**config.mk**
```make
export PLATFORM = ihp-sg13g2
export DESIGN_NAME = fetch_stage
export DESIGN_NICKNAME = d
export VERILOG_FILES = /design/src/rtl/fetch_stage_pkg.sv /design/src/rtl/fetch_stage_queue.sv /design/src/rtl/fetch_stage.sv
export SDC_FILE = /design/constraint.sdc
export NUM_CORES = 1
export LEC_CHECK = 0
export BUFFER_PORTS_ARGS = -buffer_cell sg13g2_buf_2
export CORE_MARGIN = 17
export CORE_UTILIZATION = 52
export CTS_BUF_LIST = sg13g2_buf_8
export DETAILED_ROUTE_END_ITERATION = 8
export PLACE_DENSITY = 0.82
export SLEW_MARGIN = 15
export SYNTH_ARGS = -nofsm -noshare
export SYNTH_HDL_FRONTEND = slang
export SYNTH_SLANG_ARGS = --single-unit
```
**constraint.sdc**
```tcl
create_clock -name clk -period 3.1 [get_ports clk]
set_input_delay 0.465 -clock clk [delete_from_list [all_inputs] [get_ports clk]]
set_output_delay 0.465 -clock clk [all_outputs]
set_load 0.01 [all_outputs]
```
**src/rtl/fetch_stage_pkg.sv**
```systemverilog
// Shared constants and types for the instruction fetch stage.
// The queue entry pairs an instruction with the PC it was fetched from.
package fetch_stage_pkg;

   localparam int          XLEN             = 32;
   localparam logic [31:0] NOP_INST         = 32'h0000_0013;
   localparam logic [31:0] DEFAULT_RESET_PC = 32'h0000_0000;

   typedef struct packed {
      logic [XLEN-1:0] pc;
      logic [XLEN-1:0] inst;
   } fetch_entry_t;

endpackage

```
**src/rtl/fetch_stage_queue.sv**
```systemverilog
// Small prefetch FIFO of {pc, inst} entries with wrapping pointers.
// Flush beats push and pop in the same cycle.
module fetch_queue
   import fetch_stage_pkg::*;
#(
   parameter int DEPTH = 2,
   localparam int PW   = $clog2(DEPTH)
) (
   input  logic         clk,
   input  logic         reset,
   input  logic         flush,
   input  logic         push,
   input  fetch_entry_t push_data,
   input  logic         pop,
   output logic [PW:0]  count,
   output fetch_entry_t head
);

   fetch_entry_t      mem [DEPTH];
   logic [PW-1:0]     wr_ptr;
   logic [PW-1:0]     rd_ptr;

   // DEPTH is a power of two, so the pointers wrap on their own.
   always_ff @(posedge clk or posedge reset) begin
      if (reset) begin
         wr_ptr <= '0;
         rd_ptr <= '0;
         count  <= '0;
      end else if (flush) begin
         wr_ptr <= '0;
         rd_ptr <= '0;
         count  <= '0;
      end else begin
         if (push) wr_ptr <= wr_ptr + 1'b1;
         if (pop)  rd_ptr <= rd_ptr + 1'b1;
         count <= count + {{PW{1'b0}}, push} - {{PW{1'b0}}, pop};
      end
   end

   always_ff @(posedge clk) begin
      if (push && !flush) mem[wr_ptr] <= push_data;
   end

   assign head = mem[rd_ptr];

endmodule

```
**src/rtl/fetch_stage.sv**
```systemverilog
// Instruction fetch: PC register, request issue to a 1-cycle imem, and
// hand-off of buffered {pc, inst} pairs to decode over valid/ready.
module fetch_stage
   import fetch_stage_pkg::*;
#(
   parameter logic [31:0] RESET_PC    = DEFAULT_RESET_PC,
   parameter int          QUEUE_DEPTH = 2
) (
   input  logic        clk,
   input  logic        reset,
   output logic        imem_req,
   output logic [31:0] imem_addr,
   input  logic [31:0] imem_rdata,
   input  logic        redirect_valid,
   input  logic [31:0] redirect_target,
   output logic        id_valid,
   input  logic        id_ready,
   output logic [31:0] id_pc,
   output logic [31:0] id_inst
);

   localparam int CW = $clog2(QUEUE_DEPTH) + 1;

   logic [31:0]   fetch_pc;
   logic [31:0]   req_pc;
   logic          inflight;
   logic          drop;
   logic [CW-1:0] count;
   logic [CW:0]   occupancy;
   logic          pop;
   logic          push;
   logic          issue;
   fetch_entry_t  head;
   fetch_entry_t  push_entry;

   assign id_valid = (count != '0);
   assign pop      = id_valid && id_ready;

   // Every outstanding request already owns a queue slot, so a push can never overflow.
   assign occupancy = {1'b0, count} + {{CW{1'b0}}, inflight} - {{CW{1'b0}}, pop};
   assign issue     = !reset && !redirect_valid && (occupancy < (CW+1)'(QUEUE_DEPTH));

   assign push       = inflight && !drop && !redirect_valid;
   assign push_entry = '{pc: req_pc, inst: imem_rdata};

   assign imem_req  = issue;
   assign imem_addr = fetch_pc;

   assign id_pc   = id_valid ? head.pc   : '0;
   assign id_inst = id_valid ? head.inst : NOP_INST;

   fetch_queue #(.DEPTH(QUEUE_DEPTH)) u_queue (
      .clk       (clk),
      .reset     (reset),
      .flush     (redirect_valid),
      .push      (push),
      .push_data (push_entry),
      .pop       (pop),
      .count     (count),
      .head      (head)
   );

   // A redirect marks anything still arriving from the old path as stale.
   always_ff @(posedge clk or posedge reset) begin
      if (reset) begin
         fetch_pc <= RESET_PC;
         req_pc   <= '0;
         inflight <= 1'b0;
         drop     <= 1'b0;
      end else begin
         inflight <= issue;
         drop     <= redirect_valid;
         if (redirect_valid) begin
            fetch_pc <= redirect_target & ~32'h3;
         end else if (issue) begin
            fetch_pc <= fetch_pc + 32'd4;
            req_pc   <= fetch_pc;
         end
      end
   end

endmodule

```
==> metrics.yaml, run 1 <==
dp_hpwl_um: 22200
clkTransAtPathRegs_ps: 30
cts_sinks: 190
setup_tns_ps: 0
grt_pass1_wl_um: 44600
path_cells: "buf_1 -> buf_1 -> buf_1 -> buf_1 -> buf_1 -> nand2_1 -> a21oi_1 -> buf_2"
core_um2: 30500
synth_cell_types: 29
via_per_inst: 5.46
p_leak_uw: 0.802
yosysSeqAreaShare_pct: 57.9
path_max_fanout: 8
startpoint_type: "flip-flop"
seqCellArea_um2: 9310
ioPinCount: 166
crit_top_cell: "buf_1"
ir_drop_mv: 2.96
cts_resized: 0
finalWeightedCongestion: 0.550
clk_latency_ps: 310
syn_to_final_growth_pct: 22.1
start_util_pct: 52.8
root_buffer: "buf_8"
track_usage_pct: 8.67
finalSetupViolations: 0
fin_crit_sh_pct: 67.0
powerDensity_nw_per_um2: 344
tritoncts: "done"
drt_iter0_markers: 267
dieArea_um2: 44000
num-fill-cells: 1488
rrSetupSlack_ps: 1370
slew_violations: 0
path_class: "flip-flop to primary output"
maxCapViolCount: 0
multi_input_area_um2: 6090
final_antenna_net_count: 0
grt_pass1_vias: 6623
power.total_uw: 6750
post-cts-setup-buffers: 0
clk_path_buf_depth: 3
die_h_um: 210
wirelength_um: 28500
cp-end-kind: "primary output"
rsz0062_at_grt: "no"
outcome: "complete, but fails checks"
syn_avg_cell_area_um2: 20.8
grt_max_degree: 17
wl_per_cell_um: 25.3
critPathRequiredTime_ps: 2630
drive_above_1_share_pct: 19.3
synthCells: 772
yosysWarnings: 1
rows: 46
critPathTopFamily: "buffers and inverters"
max_stage_delay_ps: 250
drc: 0
cts-buffers-inserted: 49
portBuffers: 159
min_path_type: "flip-flop to flip-flop"
fmax_ghz: 0.482
relSlewSlack_pct: 79.7
syn_area_um2: 16100
dp.cells: 1078
fin_crit_ps: 2080
fin_cells: 1129
vias: 6163
skew_ps: 7.93
antenna_found_initial: 0
failed_checks: "max-fanout violations"
tightest_slew_ps: 508
holdBufCountCts: 0
tap-cell-count: 0
crit_slowest_cell: "dfrbpq_1"
cp_num_buf_inv: 6
drv_fanout: 1
firstDrtPassIters: 4
synth-seq-cells: 190
hold_viol: 0
grt_overflow_total: 0
cp.arrival_ps: 1610
nets: 1197
die_w_um: 210
diodes: 0
ctsHtreeMaxLevel: 5
-- sequential cells by signal, summed over array words and instances, names as in the netlist --
| name | flops |
|---|---|
| req_pc | 30 |
| imem_addr | 30 |
| u_queue.count | 2 |
| inflight | 1 |
| u_queue.mem | 124 |
| u_queue.wr_ptr | 1 |
| drop | 1 |
| u_queue.rd_ptr | 1 |
-- worst register-to-register path, stage by stage (launching register included) --
cell and delay, ps:
dfrbpq_1 210, o21ai_1 110, a22oi_1 210, nor2_1 390, buf_2 230, buf_1 230, mux2_2 230
-- cell type report --
type	instances	area share (%)
sequential	190	47.4
multi-input combinational	503	31.0
tie	128	4.73
timing repair buffer	241	10.4
clock buffer	49	5.89
inverter	16	0.444
clock inverter	2	0.0555
-- placed cells by master (no fill, tap or decap), drive strengths merged --
master and n:
a21oi 61, xor2 4, nor2 12, nor3 15
nand2 95, and3 1, mux2 158, nor4 12
nand4 7, or4 1, buf 290, tiehi 124
tielo 4, nand3 9, dfrbpq 190, or2 1
nand2b 64, o21ai 27, nor2b 5, inv 18
and4 1, a22oi 2, xnor2 28
-- layer usage --
layer   wire, um  vias to the layer above  share of wire [%]  track usage [%]
Metal1         -                     3364                  -                -
Metal2     14800                     2732                 52             20.7
Metal3     13400                       67                 47             14.6
Metal4       391                        0                1.4            0.121
Metal5         0                        -                  0                0
-- worst paths after layout --
path	startpoint	end	cells after the start
worst min-delay path	u_queue.mem[1][40]	u_queue.mem[1][40]	1
worst max-delay path	u_queue.rd_ptr	id_inst[18]	8
worst min register to register	u_queue.mem[1][40]	u_queue.mem[1][40]	1
worst max register to register	u_queue.count[0]	req_pc[12]	6
min in group asynchronous	reset	u_queue.count[0]	2
max in group asynchronous	reset	imem_addr[17]	7
-- synthesized netlist by cell type, drive strengths merged --
cell	n	area, um2
a21oi	61	553
a22oi	2	21.7
and3	1	12.7
and4	1	14.5
buf	61	568
dfrbpq	190	9310
inv	16	87.1
mux2	158	2870
nand2	95	689
nand2b	64	581
nand3	9	81.6
nand4	7	76.2
nor2	12	87.1
nor2b	5	45.4
nor3	15	143
nor4	12	185
o21ai	27	245
or2	1	9.07
or4	1	14.5
tiehi	1	7.26
tielo	1	7.26
xnor2	28	406
xor2	4	58.1
-- report_power, final --
group / switching (uW) / total [uW] / internal (uW)
clock: 668 / 1830 / 1160
sequential: 226 / 4260 / 4040
combinational: 263 / 666 / 403
-- kinds of logic (layout without fill, tap and decap cells) --
group,after synthesis,after routing,share of synthesized area [%]
AND/OR/NAND/NOR,223,223,12.1
flip-flops,190,190,57.9
multiplexers,158,158,17.9
AO/OA/AOI/OAI,90,90,5.10
buffers and inverters,77,308,4.08
XOR/XNOR,32,32,2.89
other,2,128,0.0903
-- stage by stage --
stage / area, um2 / hold slack (ps) / util (%) / worst slack (ps)
after detailed placement: 18500 / 310 / 60.6 / 975
after floorplan: 17000 / 299 / - / 438
after global placement: 18500 / 308 / 60.6 / 994
after CTS: 19600 / 299 / 64.4 / 989
after global routing: 19600 / 291 / 64.4 / 861
final: 19600 / 315 / 64.4 / 1020
No activity file was read; power rests on OpenSTA's default activity.
==> run 2, diff against run 1 <==
ABC_AREA = 1   (was not set)
PLACE_DENSITY = 0.85   (was 0.82)
clock period = 1.7 ns   (was 3.1 ns; I/O delays follow)
==> run 2 against run 1 <==
  * Critical path type is now flip-flop to flip-flop
  * Die area fell by 0.66%
  * Global-route usage rose by 0.81 points
  * Flip-flop and latch count did not move
  * Critical endpoint is now imem_addr[29]
  * Clock skew rose by 1.1 ps
  * Power rose by 89%
  * First-iteration DRC count rose by 91%
  * Final cell count rose by 31%
  * Combinational power rose to 2.9 times the previous value
  * Largest power group unchanged
  * Final area rose by 5.0%
  * Register-to-register slack got worse by 2000 ps
  * The run ends with max-fanout violations, negative setup slack unresolved
==> metrics.yaml, run 2 <==
outcome: "complete, but fails checks"
failed_checks: "max-fanout violations, negative setup slack"
fmax_ghz: 0.431
path_class: "flip-flop to flip-flop"
firstDrtPassIters: 5
nets: 1551
synth_ff_type: "dfrbpq_1"
drc: 0
syn_area_um2: 15900
ioPinCount: 166
tightest_slew_ps: 392
power.total_uw: 12800
wl_per_cell_um: 22.3
vias: 8203
final_cell_mix: "233 x o21ai_1, 195 x nand2_1, 187 x dfrbpq_1"
synthCells: 1016
syn_to_final_growth_pct: 29.3
num-fill-cells: 1380
grt_pass1_wl_um: 49900
clk_path_buf_depth: 3
fin_crit_sh_pct: 137
powerDensity_nw_per_um2: 619
startpoint_type: "flip-flop"
drive_above_1_share_pct: 18.1
track_usage_pct: 9.49
maxCapViolCount: 0
wirelength_um: 33000
grt_overflow_total: 0
root_buffer: "buf_8"
drt_iter0_markers: 509
clk_latency_ps: 310
yosysSeqAreaShare_pct: 58.4
min_path_type: "input port to flip-flop"
hold_viol: 0
cp-end-kind: "flip-flop"
rows: 45
clkTransAtPathRegs_ps: 30
holdBufCountCts: 0
grt_max_degree: 17
dp.cells: 1383
via_per_inst: 5.53
synth-seq-cells: 190
cts-buffers-inserted: 49
cp.arrival_ps: 2510
cts_sinks: 190
tritoncts: "done"
skew_ps: 9.01
synth.area.top_cells: "dfrbpq_1 58%, o21ai_1 13%, nand2_1 9.1%"
die_h_um: 209
critPathRequiredTime_ps: 1880
setup_ws_ps: -622
dieArea_um2: 43700
synth.most_common_cell: "o21ai_1"
min-delay-start: "redirect_target[2]"
core_um2: 29700
synth_area_leader_cell: "dfrbpq_1"
dp_hpwl_um: 23900
synthDominantCellAreaShare_pct: 58.4
fin_crit_ps: 2320
diodes: 0
largest_reg_flops: 124
final_common_cell: "o21ai_1"
regMostFlops: "u_queue.mem"
ir_drop_mv: 10.7
antenna_found_initial: 0
syn_avg_cell_area_um2: 15.7
rsz0062_at_grt: "yes"
path_max_fanout: 5
synth_cell_types: 22
placed_area_um2: 19000
start_util_pct: 53.6
ctsHtreeMaxLevel: 5
finalWeightedCongestion: 0.551
portBuffers: 159
p_leak_uw: 0.708
fin_cells: 1484
crit_start: "imem_addr[3]"
finalInstanceArea_um2: 20600
drv_fanout: 1
grt_pass1_vias: 8071
slew_violations: 0
tap-cell-count: 0
relSlewSlack_pct: 84.4
rr_startpoint: "imem_addr[3]"
synthTopCellsByCount: "233 x o21ai_1, 199 x nand2_1, 190 x dfrbpq_1"
hold_slack_ps: 148
final_antenna_net_count: 0
die_w_um: 209
finalSetupViolations: 17
yosysWarnings: 1
[run 2: changes by cell type after synthesis, sizes merged, moves of 20 or more]
cell	delta
mux2	-158
nand2	+104
inv	+138
xnor2	-20
a22oi	+22
nand2b	-63
o21ai	+206
[run 2: final cells by class]
type / instances / area, um2 / area share [%]
clock buffers: 49 / 1160 / 5.61
clock inverters: 3 / 16.3 / 0.0792
inverters: 154 / 849 / 4.12
multi-input cells: 599 / 5270 / 25.5
flip-flops and latches: 190 / 9310 / 45.2
tie cells: 128 / 929 / 4.51
repair buffers: 361 / 3080 / 15.0
[run 2: worst paths after layout]
path | to | slack [ps] | cells past startpoint
max in group asynchronous | imem_addr[31] | 780 | 5
min reg2reg | u_queue.mem[1][12] | 290 | 2
max | imem_addr[29] | -620 | 15
min in group asynchronous | imem_addr[8] | 180 | 2
min | imem_addr[2] | 150 | 2
max reg2reg | imem_addr[29] | -620 | 15
[run 2: report_power, final]
group | switching (uW) | internal, uW
registers | 323 | 7170
logic | 1170 | 739
clock network | 1230 | 2120
total | 2730 | 10000
[run 2: routing by layer]
metal / wire length, um / vias up / part of all wire [%] / global-route usage [%]
Metal3: 14700 / 257 / 44 / 15.4
Metal5: 0 / - / 0 / 0
Metal4: 1550 / 0 / 4.7 / 0.271
Metal1: - / 4271 / - / -
Metal2: 16800 / 3675 / 51 / 23.2
[run 2: cell families after synthesis]
kind of cell           after synthesis  share of synthesized area (%)
other                                2                         0.0910
XOR/XNOR                             8                          0.728
AND/OR/NAND/NOR                    259                           12.9
buffers and inverters              225                           8.71
flip-flops                         190                           58.4
AO/OA/AOI/OAI                      332                           19.2
[run 2: worst max-delay path, stage by stage, from the launching register on]
cell and delay (ps):
dfrbpq_2 200, nand2_2 90, nor3_2 130, buf_1 100, nand4_1 150, nor3_2 160
nand4_1 240, nor3_2 140, nand4_1 180, nor3_2 120, nand4_1 160, nor3_2 210
nand3_1 130, nand2_1 60, nand3_1 70, nand2_1 40
[run 2: repair_timing]
action	CTS	global route
setup buffers	33	24
gates resized for setup	3	10
endpoints found under the setup margin	11	35
pin swaps	5	5
[run 2: stage by stage]
step / setup TNS [ps] / util, % / setup WS [ps]
finish: -6670 / 69.4 / -622
global placement: -1380 / 64.1 / -214
CTS: -2540 / 68.9 / -291
detailed placement: -2280 / 64.1 / -325
floorplan: -2400 / - / -386
global route: -9050 / 69.4 / -732
==> run 3, diff against run 2 <==
clock period = 1.9 ns   (was 1.7 ns; I/O delays follow)
==> run 3 against run 2 <==
  * The flow still finishes with violations (max-fanout violations, negative setup slack)
  * Register-to-register slack improved by 420 ps
  * Power fell by 11%
  * Highest routed layer is now Metal5
  * Sequential share of layout area rose by 1.1 points
  * Critical endpoint unchanged
  * Worst setup slack improved by 420 ps
  * Die area did not move
  * Combinational power fell by 14%
  * Largest cell class unchanged
==> metrics.yaml, run 3 (synthesis gave the netlist of run 2 again) <==
cts-buffers-inserted: 49
tap-cell-count: 0
final_antenna_net_count: 0
antenna_found_initial: 0
rows: 45
pwr-share-seq_pct: 59.2
p_sw_share_pct: 21.2
crit_start: "imem_addr[2]"
start_util_pct: 53.6
grt_overflow_total: 0
ioPinCount: 166
pwr-share-comb_pct: 14.4
dp_hpwl_um: 24100
clk_path_buf_depth: 3
final_common_cell: "o21ai_1"
wl_per_cell_um: 21.8
metal3_length_um: 14300
setup_ws_ps: -205
setup_tns_ps: -1260
portBuffers: 159
critPathRequiredTime_ps: 2080
endpoint: "imem_addr[29]"
dieArea_um2: 43700
root_buffer: "buf_8"
path_max_fanout: 5
grt_pass1_vias: 7943
min_path_type: "input port to flip-flop"
largest_reg_flops: 124
path_class: "flip-flop to flip-flop"
grt_pass1_wl_um: 49800
num-fill-cells: 1418
fin_crit_sh_pct: 111
wl_metal2_um: 16400
r2r-end: "imem_addr[29]"
regMostFlops: "u_queue.mem"
clk_latency_ps: 310
cts_sinks: 190
clkTransAtPathRegs_ps: 30
outcome: "complete, but fails checks"
maxCapViolCount: 0
p_clk_share_pct: 26.4
p_leak_uw: 0.728
finalSetupViolations: 9
ir_drop_mv: 11.2
power.total_uw: 11300
cp-end-kind: "flip-flop"
drt_iter0_markers: 379
core_um2: 29700
track_usage_pct: 9.42
finalInstanceArea_um2: 20100
hold_viol: 0
syn_to_final_growth_pct: 26.2
finalWeightedCongestion: 0.554
wirelength_um: 31300
grt_max_degree: 17
via_per_inst: 5.39
firstDrtPassIters: 5
tightest_slew_ps: 287
p_int_uw: 8930
drive_above_1_share_pct: 17.5
hold_slack_ps: 171
die_h_um: 209
cp.arrival_ps: 2280
reg2reg_depth: 15
rrSetupSlack_ps: -200
die_w_um: 209
tritoncts: "done"
place_ws_ps: -221
rr_startpoint: "imem_addr[2]"
startpoint_type: "flip-flop"
placed_area_um2: 18800
fmax_ghz: 0.475
rsz0062_at_grt: "yes"
skew_ps: 8.94
nets: 1501
final_cell_mix: "233 x o21ai_1, 195 x nand2_1, 186 x dfrbpq_1"
relSlewSlack_pct: 88.5
slew_violations: 0
wl_metal4_um: 630
fin_crit_ps: 2100
switchingPower_uw: 2400
drv_fanout: 1
powerDensity_nw_per_um2: 563
drc: 0
failed_checks: "max-fanout violations, negative setup slack"
vias: 7731
ctsHtreeMaxLevel: 5
diodes: 0
[run 3: changes by cell type in the layout (fill, tap and decap cells not counted), sizes merged]
cell and change:
buf -50
[run 3: cell type report]
cell class	count	area [um2]	share of cell area, %
clock inverter	3	16.3	0.0811
timing repair buffer	311	2600	12.9
sequential	190	9320	46.3
inverter	154	846	4.20
clock buffer	49	1160	5.74
tie	128	929	4.62
multi-input combinational	599	5260	26.1
[run 3: worst min path at each step]
| stage | from | endpoint | depth (start not counted) |
|---|---|---|---|
| floorplan | req_pc[10] | req_pc[10] | 2 |
| global placement | u_queue.mem[1][18] | u_queue.mem[1][18] | 2 |
| detailed placement | u_queue.mem[1][15] | u_queue.mem[1][15] | 2 |
| CTS | redirect_target[2] | imem_addr[2] | 2 |
| global route | redirect_target[2] | imem_addr[2] | 2 |
| finish | imem_rdata[8] | u_queue.mem[0][8] | 3 |
[run 3: metrics by stage]
step / cells / util, %
final: 1434 / 67.7
after global routing: 1434 / 67.7
after CTS: 1430 / 67.6
after detailed placement: 1370 / 63.4
after global placement: 1370 / 63.4
after floorplan: 1142 / -
[run 3: power by group through the flow]
stage | combinational (uW) | clock [uW] | sequential, uW
finish | 1640 | 2980 | 6700
global route | 1860 | 3190 | 6760
CTS | 1640 | 3030 | 6710
detailed placement | 1620 | 0 | 6740
global placement | 1560 | 0 | 6720
floorplan | 955 | 0 | 6670
[run 3: timing repair]
action / in CTS / in global routing
resized for setup: 1 / 8
setup endpoints to repair: 8 / 13
pin swaps: 12 / 1
hold buffers: 0 / 0
setup buffers: 8 / 4
[run 3: critical path: stages, from the launching register on]
cell and delay, ps:
dfrbpq_2 190, nand2_2 60, nor3_2 90, nand4_1 110, buf_2 110, nor3_2 100, nand4_1 180, nor3_2 120
nand4_1 170, nor3_2 140, nand4_1 170, nor3_2 200, nand3_1 160, nand2_1 60, nand3_1 70, nand2_1 50
[run 3: layer usage]
metal	up-vias	part of all wire [%]	track usage, %
Metal2	3454	52	23.0
Metal4	4	2.0	0.110
Metal5	-	0.042	0
Metal1	4160	-	-
Metal3	113	46	15.4
